File: src/rtl/sample_window_4.sv
// Serial-to-parallel 4-bit window assembler with valid/ready on both sides.
// SLIDE=0 delivers non-overlapping blocks; SLIDE=1 advances one bit per accepted input.
module sample_window_4 #(
   parameter bit SLIDE = 1'b0
) (
   input  logic       clk,
   input  logic       rst_n,
   input  logic       clear,
   input  logic       in_bit,
   input  logic       in_valid,
   output logic       in_ready,
   output logic       win_a,
   output logic       win_b,
   output logic       win_c,
   output logic       win_d,
   output logic       win_valid,
   input  logic       win_ready,
   output logic [2:0] fill_cnt,
   output logic [7:0] win_count
);

   localparam int unsigned W_FILL = 3;
   localparam int unsigned W_CNT  = 8;
   localparam int unsigned W_WIN  = 4;
   localparam logic [W_FILL-1:0] FULL_CNT = W_FILL'(4);

   logic [W_WIN-1:0]  sr, sr_nxt;
   logic [W_FILL-1:0] fill_nxt;
   logic [W_CNT-1:0]  count_nxt;
   logic              valid_nxt;
   logic              in_acc, out_acc;

   // State register: window bits, occupancy, presented flag and delivery counter
   always_ff @(posedge clk or negedge rst_n) begin
      if (!rst_n) begin
         sr        <= '0;
         fill_cnt  <= '0;
         win_valid <= 1'b0;
         win_count <= '0;
      end else begin
         sr        <= sr_nxt;
         fill_cnt  <= fill_nxt;
         win_valid <= valid_nxt;
         win_count <= count_nxt;
      end
   end

   // Next state; the FULL state is fill_cnt == 4, win_valid mirrors it
   always_comb begin
      sr_nxt    = sr;
      fill_nxt  = fill_cnt;
      count_nxt = win_count;
      in_acc    = in_valid & in_ready;
      out_acc   = win_valid & win_ready;
      if (clear) begin
         fill_nxt = '0;
      end else begin
         if (out_acc) count_nxt = win_count + W_CNT'(1);
         if (in_acc)  sr_nxt    = {sr[W_WIN-2:0], in_bit};
         if (fill_cnt != FULL_CNT) begin
            if (in_acc) fill_nxt = fill_cnt + W_FILL'(1);
         end else if (out_acc) begin
            // in_acc implies out_acc while full, since in_ready == win_ready there
            if (SLIDE) fill_nxt = in_acc ? FULL_CNT : W_FILL'(3);
            else       fill_nxt = in_acc ? W_FILL'(1) : W_FILL'(0);
         end
      end
      valid_nxt = (fill_nxt == FULL_CNT);
   end

   // Outputs: the window is the shift register itself, oldest bit first
   always_comb begin
      in_ready = ~clear & ((fill_cnt < FULL_CNT) | win_ready);
      win_a    = sr[3];
      win_b    = sr[2];
      win_c    = sr[1];
      win_d    = sr[0];
   end

endmodule

File: config.mk
export PLATFORM = ihp-sg13g2
export DESIGN_NAME = sample_window_4
export DESIGN_NICKNAME = d
export VERILOG_FILES = /design/src/rtl/sample_window_4.sv
export SDC_FILE = /design/constraint.sdc
export NUM_CORES = 1
export LEC_CHECK = 0
export BUFFER_PORTS_ARGS = -buffer_cell sg13g2_buf_2
export CAP_MARGIN = 25
export CELL_PAD_IN_SITES_DETAIL_PLACEMENT = 0
export CELL_PAD_IN_SITES_GLOBAL_PLACEMENT = 1
export CORE_MARGIN = 17
export CORE_UTILIZATION = 35
export CTS_CLUSTER_DIAMETER = 30
export DETAILED_ROUTE_END_ITERATION = 10
export PLACE_DENSITY_LB_ADDON = 0.1
export REMOVE_ABC_BUFFERS = 1
export SYNTH_ARGS = -nofsm -noshare
export SYNTH_HDL_FRONTEND = slang
export SYNTH_SLANG_ARGS = --single-unit
File: constraint.sdc
create_clock -name clk -period 0.8 [get_ports clk]
set_input_delay 0.08 -clock clk [delete_from_list [all_inputs] [get_ports clk]]
set_output_delay 0.08 -clock clk [all_outputs]
set_load 0.005 [all_outputs]
Yosys cells after proc, flatten, opt, wreduce, memory -nomap -nowiden --
Index checks and enable logic that the tools add are counted. Widths: inputs -> output; s select.
Storage, ports and cells: bits in registers 16, output and inout port bits 17, word-level logic and storage cells 21
Cells by class: add/subtract/negate cells 2, order comparisons 1, equality and inequality tests 2, muxes and demuxes 5, bitwise logic cells 5, reduce and logical (&&, ||, !) cells 2
Operator list (number):
- $mux 3 | 4
- $add 8x1->8 const B | 1
- $reduce_and 2->1 | 2
- $add 3x1->3 const B | 1
- $and 1x1->1 | 3
- $eq 3x3->1 const B | 1
- $lt 3x3->1 const B | 1
- $ne 3x3->1 const B | 1
- $mux 1 | 1
- $not 1->1 | 1
- $or 1x1->1 | 1

Logic depth before layout (Yosys ltp) --
Gate-level depths: netlist of the first run.
depth in word-level cells 9, depth in mapped cells 4

Worst setup path after synthesis of the first run --
OpenSTA, ideal clock, no wires.
path kind register to register, from reg win_count[3], to reg win_count[7], data arrival time 0.671 ns, setup slack 0.006 ns, stages on the path, launching flop included 4, buffers on the path 0, clock period less this slack 0.794 ns, cell sequence dfrbpq_1 -> nand4_1 -> nor4_2 -> xor2_1
Between the ends: word-level cells in the longest chain between the ends 1
Ends and longest elaborated chain:
- start, declared | RTL line 19 | output logic [7:0] win_count
- start signal, assigned | RTL line 44 | win_count <= count_nxt;
- $add 8x1->8 | RTL line 58 | if (out_acc) count_nxt = win_count + W_CNT'(1);
No other way between the ends. A chain may end at the register's enable or synchronous reset.

Worst setup path after layout of the first run --
from reg win_count[2], to reg win_count[5]
Same word-level chain as after synthesis.

==> impl_metrics.tcl, run 1 <==
set metrics [dict create \
    synth.avg_cell_area_sq_um 19.9 \
    final_hold_viol_count 0 \
    tap_cells 0 \
    internal_power_mw 1.43 \
    yosysUniqueCellTypes 20 \
    path_cells "nand4_1 > buf_2 > nor3_1 > xnor2_1" \
    synthesis.area_sq_um 1390 \
    p_leak_nw 132 \
    synth-compound-area-share_pct 3.92 \
    synth_seq_area_share_pct 56.4 \
    rsz0062_at_grt "true" \
    dr_total_vias 580 \
    fmaxAchievable_mhz 1270 \
    final_max_slew_viol_count 0 \
    hold_path_class "in -> reg" \
    rows 16 \
    clkPwrFrac_pct 16.6 \
    die_w_um 97.0 \
    ys_ff_latch 16 \
    slew_headroom_pct 94.5 \
    hold_end "sr[0]" \
    yosys_warnings 1 \
    maxCapViolCount 0 \
    r2r_cells 4 \
    place_hpwl_um 1900 \
    wl_metal4_um 11 \
    outcome "finished, final reports clean" \
    r2r-start "win_count[2]" \
    clk_latency_ps 180 \
    whs_path_depth 2 \
    pwr-share-seq_pct 71.7 \
    cp_slowest_cell "dfrbpq_2" \
    cp.required_ps 850 \
    die_height_um 97.0 \
    portBuffers 22 \
    synth.largest_area_cell "dfrbpq_1" \
    crit_arrival_ps 840 \
    cts_made_buffers 5 \
    sw_frac_of_total_pct 16.5 \
    fin_crit_ps 789 \
    drv_fanout 0 \
    synth_top_area_share_pct 56.4 \
    clk_path_buf_depth 2 \
    synth-simple-area-share_pct 21.5 \
    finalClockSkew_ps 2.67 \
    setup_violations 0 \
    synth_comb_area_leader "simple AND/OR/NAND/NOR gates" \
    hp-start "in_bit" \
    utilization_pct 45.8 \
    initial_utilization_pct 36.8 \
    ioPinCount 23 \
    drt-pass1-iter-count 4 \
    tightest_slew_ps 139 \
    via_per_inst 5.42 \
    worst-path-buf-inv 1 \
    drc 0 \
    reg2reg_to "win_count[5]" \
    final_nets 115 \
    power.density_nw_per_um2 991 \
    clkSinkCount 16 \
    gr-total-overflow 0 \
    wl_per_cell_um 22.3 \
    first_global_vias 660 \
    cp_slowest_stage_delay_ps 200 \
    critical_path.top_delay_family "simple AND/OR/NAND/NOR gates" \
    combPwrFrac_pct 11.7 \
    path_clk_slew_ps 50 \
    grt_antenna_before_repair 0 \
    dpl_cell_area_sq_um 1650 \
    area_growth_pct 24.3 \
    gr-usage-all-layers_pct 4.24 \
    dp_slack_ps 1.52 \
    muxShareOfSynthArea_pct 6.53 \
    drtIter0Drc 26 \
    drive_gt1_share_pct 39.3 \
    holdBufCountCts 0 \
    drt-metal2-wl_um 1310 \
    syn_inst 70 \
    cts_max_level 2 \
    timing.final.ws_setup_ps 11.3 \
    synth_xor_area_share_pct 8.36 \
    routed_wl_um 2380 \
    cts_tree "done" \
    critical_path_class "reg -> reg" \
    p_switching_mw 0.282 \
    yosys-top-cells-area "dfrbpq_1 (56%), mux2_1 (6.5%), xnor2_1 (5.2%)" \
    fin_crit_sh_pct 98.6 \
    coreArea_sq_um 3770 \
    final_area_sq_um 1730 \
    dr_wl_metal3_um 1060 \
    ff2ff_setup_slack_ps 10 \
    drtAntennaViolNets 0 \
    place_congestion 0.476 \
    grt_pass1_wl_um 4030 \
    cp_max_fo 3 \
    cts_root_buf "buf_2" \
    end_kind "register" \
    num_antenna_cells 0 \
    grt_max_degree 9 \
    start_kind "register" \
    fp.dieArea_sq_um 9410 \
    ir_drop_mv 6.57 \
    final.fill_count 247 \
]
==> sequential cells by signal (all words and copies together) (netlist names) <==
register,count
fill_cnt,3
win_count,8
win_valid,1
sr,4
==> worst max-delay path by stage <==
stage / start / to / cells past startpoint / slack [ps]
after floorplan: win_count[3] / win_count[7] / 3 / 6
after global placement: win_count[3] / win_count[5] / 4 / 10
after detailed placement: win_count[2] / win_count[7] / 4 / 2
after CTS: win_count[3] / win_count[7] / 4 / 1
after global routing: win_count[2] / win_count[7] / 4 / -20
final: win_count[2] / win_count[5] / 4 / 10
==> per-layer routing <==
layer / vias to the layer above / global-route usage, % / part of all wire, %
Metal1: 326 / - / -
Metal2: 250 / 10.7 / 55
Metal3: 4 / 6.75 / 45
Metal4: 0 / 0 / 0.46
Metal5: - / 0 / 0
==> power by group through the flow <==
stage	registers, mW	logic [mW]	clock network, mW
after global routing	1.23	0.225	0.338
final	1.23	0.200	0.284
after detailed placement	1.24	0.201	0
after global placement	1.24	0.200	0
after floorplan	1.24	0.0804	0
after CTS	1.22	0.203	0.300
==> placed cells by master, fill, tap and decap left out, types with 2 or more instances in the layout <==
cell,netlist,routed
buf_1,0,9
dfrbpq_2,0,5
nor2b_1,4,2
nor3_1,3,3
mux2_1,5,5
nor4_2,2,2
nand2b_1,4,3
buf_2,0,28
nand2_1,3,2
nand3_1,6,6
o21ai_1,2,2
xor2_1,3,3
dfrbpq_1,16,11
nor2b_2,0,2
inv_1,4,4
nor2_1,4,4
nand4_1,2,2
xnor2_1,5,5
==> through the flow <==
stage,TNS [ps],hold slack [ps],power (mW),instances
floorplan,0,133,1.32,69
global placement,0,266,1.44,102
detailed placement,0,268,1.44,102
CTS,0,83.3,1.73,107
global route,-41.2,76.0,1.79,107
finish,0,91.1,1.71,107
==> Yosys cell counts, drive strengths merged <==
cell,count
xnor2,5
nand3,6
nor2,5
dfrbpq,16
a21o,1
a221oi,1
xor2,3
inv,4
a21oi,1
nor2b,4
mux2,5
buf,1
nor4,2
nand2,3
o21ai,2
nand2b,4
and2,2
nor3,3
nand4,2
==> cell type report <==
cell class / count / area [sq um] / share of cell area, %
Inverter: 4 / 21.8 / 1.26
Sequential cell: 16 / 793 / 45.9
Multi-Input combinational cell: 49 / 579 / 33.5
Clock buffer: 5 / 45.4 / 2.63
Timing Repair Buffer: 33 / 288 / 16.7
==> cells by family (layout without fill, tap and decap cells) <==
family,Yosys count,after routing
XOR/XNOR,8,8
buffers and inverters,5,42
flip-flops,16,16
AND/OR/NAND/NOR,31,31
AO/OA/AOI/OAI,5,5
multiplexers,5,5
==> worst register-to-register path, stage delays in order, from the launching register on <==
cell and delay [ps]:
dfrbpq_2 200, nand4_1 120, buf_2 120, nor3_1 120
xnor2_1 110
==> what timing repair did <==
action                     4_1_cts  5_1_grt
resized for setup                3        8
pin swaps                        1        5
hold endpoints to repair         0        0
setup endpoints to repair        3       12
setup buffers                    0        0
(Power assumes the default switching activity.)
==> inputs of run 2 (changes only) <==
==> constraint.sdc (replaced) <==
create_clock -name clk -period 0.9 [get_ports clk]
set_input_delay 0.09 -clock clk [delete_from_list [all_inputs] [get_ports clk]]
set_output_delay 0.09 -clock clk [all_outputs]
set_load 0.005 [all_outputs]
==> run 2 against run 1 <==
Against the previous run: flip-flop and latch count stayed put; design area is 2.6% lower; critical path type unchanged; clock power is 6% lower; largest cell class unchanged.
==> impl_metrics.tcl, run 2 (same netlist as run 1, synthesis figures left out) <==
set metrics [dict create \
    ff2ff_setup_slack_ps 100 \
    wl_per_cell_um 23.6 \
    coreArea_sq_um 3770 \
    maxCapViolCount 0 \
    slew_headroom_pct 93.6 \
    rows 16 \
    area_growth_pct 21.0 \
    clk_latency_ps 190 \
    path_clk_slew_ps 50 \
    setup_tns_ps 0 \
    routed_wl_um 2460 \
    place_congestion 0.476 \
    finalClockSkew_ps 3.38 \
    outcome "finished, final reports clean" \
    holdBufCountCts 0 \
    utilization_pct 44.6 \
    end_kind "register" \
    grt_pass1_wl_um 4050 \
    cp_slowest_stage_delay_ps 220 \
    fp.dieArea_sq_um 9410 \
    rsz0062_at_grt "false" \
    fin_crit_sh_pct 89.4 \
    portBuffers 22 \
    die_height_um 97.0 \
    hp-start "in_bit" \
    cts_root_buf "buf_2" \
    cts_tree "done" \
    mostFrequentLayoutCells "buf_2 (28), dfrbpq_1 (16), nand3_1 (6), buf_1 (6)" \
    largest_register_ffs 8 \
    ir_drop_mv 7.12 \
    crit_start "win_count[4]" \
    cp.required_ps 970 \
    fmaxAchievable_mhz 1240 \
    die_w_um 97.0 \
    dr_total_vias 554 \
    grt_antenna_before_repair 0 \
    drc 0 \
    first_global_vias 630 \
    cts_max_level 2 \
    start_kind "register" \
    tap_cells 0 \
    p_leak_nw 135 \
    path_cells "nand4_1 > buf_4 > nor4_2 > xor2_1" \
    gr-usage-all-layers_pct 4.24 \
    power.density_nw_per_um2 905 \
    drive_gt1_share_pct 31.7 \
    ioPinCount 23 \
    drtIter0Drc 21 \
    reg.largest.list "win_count (8), sr (4), fill_cnt (3)" \
    fin_crit_ps 804 \
    top_register "win_count" \
    final.fill_count 243 \
    initial_utilization_pct 36.8 \
    final_hold_viol_count 0 \
    critical_path_class "reg -> reg" \
    clk_path_buf_depth 2 \
    crit_arrival_ps 870 \
    final_max_slew_viol_count 0 \
    drv_fanout 0 \
    tightest_slew_ps 159 \
    final_common_cell "buf_2" \
    gr-total-overflow 0 \
    place_hpwl_um 1950 \
    cp_slowest_cell "dfrbpq_1" \
    cp_max_fo 3 \
    drtAntennaViolNets 0 \
    final_nets 112 \
    clkSinkCount 16 \
    setup_violations 0 \
    via_per_inst 5.33 \
    drt-pass1-iter-count 4 \
    r2r-start "win_count[4]" \
    grt_max_degree 9 \
    cts_made_buffers 5 \
    num_antenna_cells 0 \
    hold_path_class "in -> reg" \
]
run 2: worst max-delay path, delay by kind of cell, from the launching register on:
kind / cells / cell delay (ps)
buffers and inverters: 1 / 110
xor gates and xnor gates: 1 / 120
DFF: 1 / 220
and+or+nand+nor: 2 / 240
run 2: through the flow:
step / power, mW / std cells / cell area (sq um) / setup slack, ps / hold WS (ps)
CTS: 1.53 / 103 / 1660 / 14.4 / 85.5
global route: 1.59 / 104 / 1680 / 26.0 / 80.1
detailed placement: 1.27 / 98 / 1620 / 26.3 / 268
global placement: 1.27 / 98 / 1620 / 72.1 / 266
floorplan: 1.17 / 69 / 1370 / 106 / 143
finish: 1.52 / 104 / 1680 / 95.7 / 91.4
run 2: final cells by class:
type                            count  area, sq um  area share (%)
Clock buffer                        5         45.4            2.70
Inverter                            4         21.8            1.29
Timing Repair Buffer               30          267            15.9
Sequential cell                    16          784            46.6
Multi-Input combinational cell     49          564            33.5
run 2: what timing repair did:
| item | 4_1_cts | 5_1_grt |
|---|---|---|
| endpoints found under the setup margin | 0 | 4 |
| resized for setup | 0 | 1 |
| setup buffers | 0 | 1 |
run 2: routing by layer:
metal	vias up	wire, um	GRT usage (%)
Metal5	-	0	0
Metal4	0	8	0
Metal3	2	1100	6.87
Metal2	232	1350	10.5
Metal1	320	-	-
run 2: where the power goes:
part | internal (mW) | total, mW | switching (mW)
sequential | 1.05 | 1.09 | 0.0377
combinational | 0.101 | 0.166 | 0.0657
clock | 0.110 | 0.266 | 0.156
run 2: path summary, 6_finish.rpt:
| check | endpoint | cells after the start |
|---|---|---|
| min in group asynchronous | win_count[2] | 1 |
| max in group asynchronous | sr[1] | 2 |
| max | win_count[7] | 4 |
| max reg2reg | win_count[7] | 4 |
| min | sr[0] | 2 |
| min reg2reg | win_count[7] | 1 |
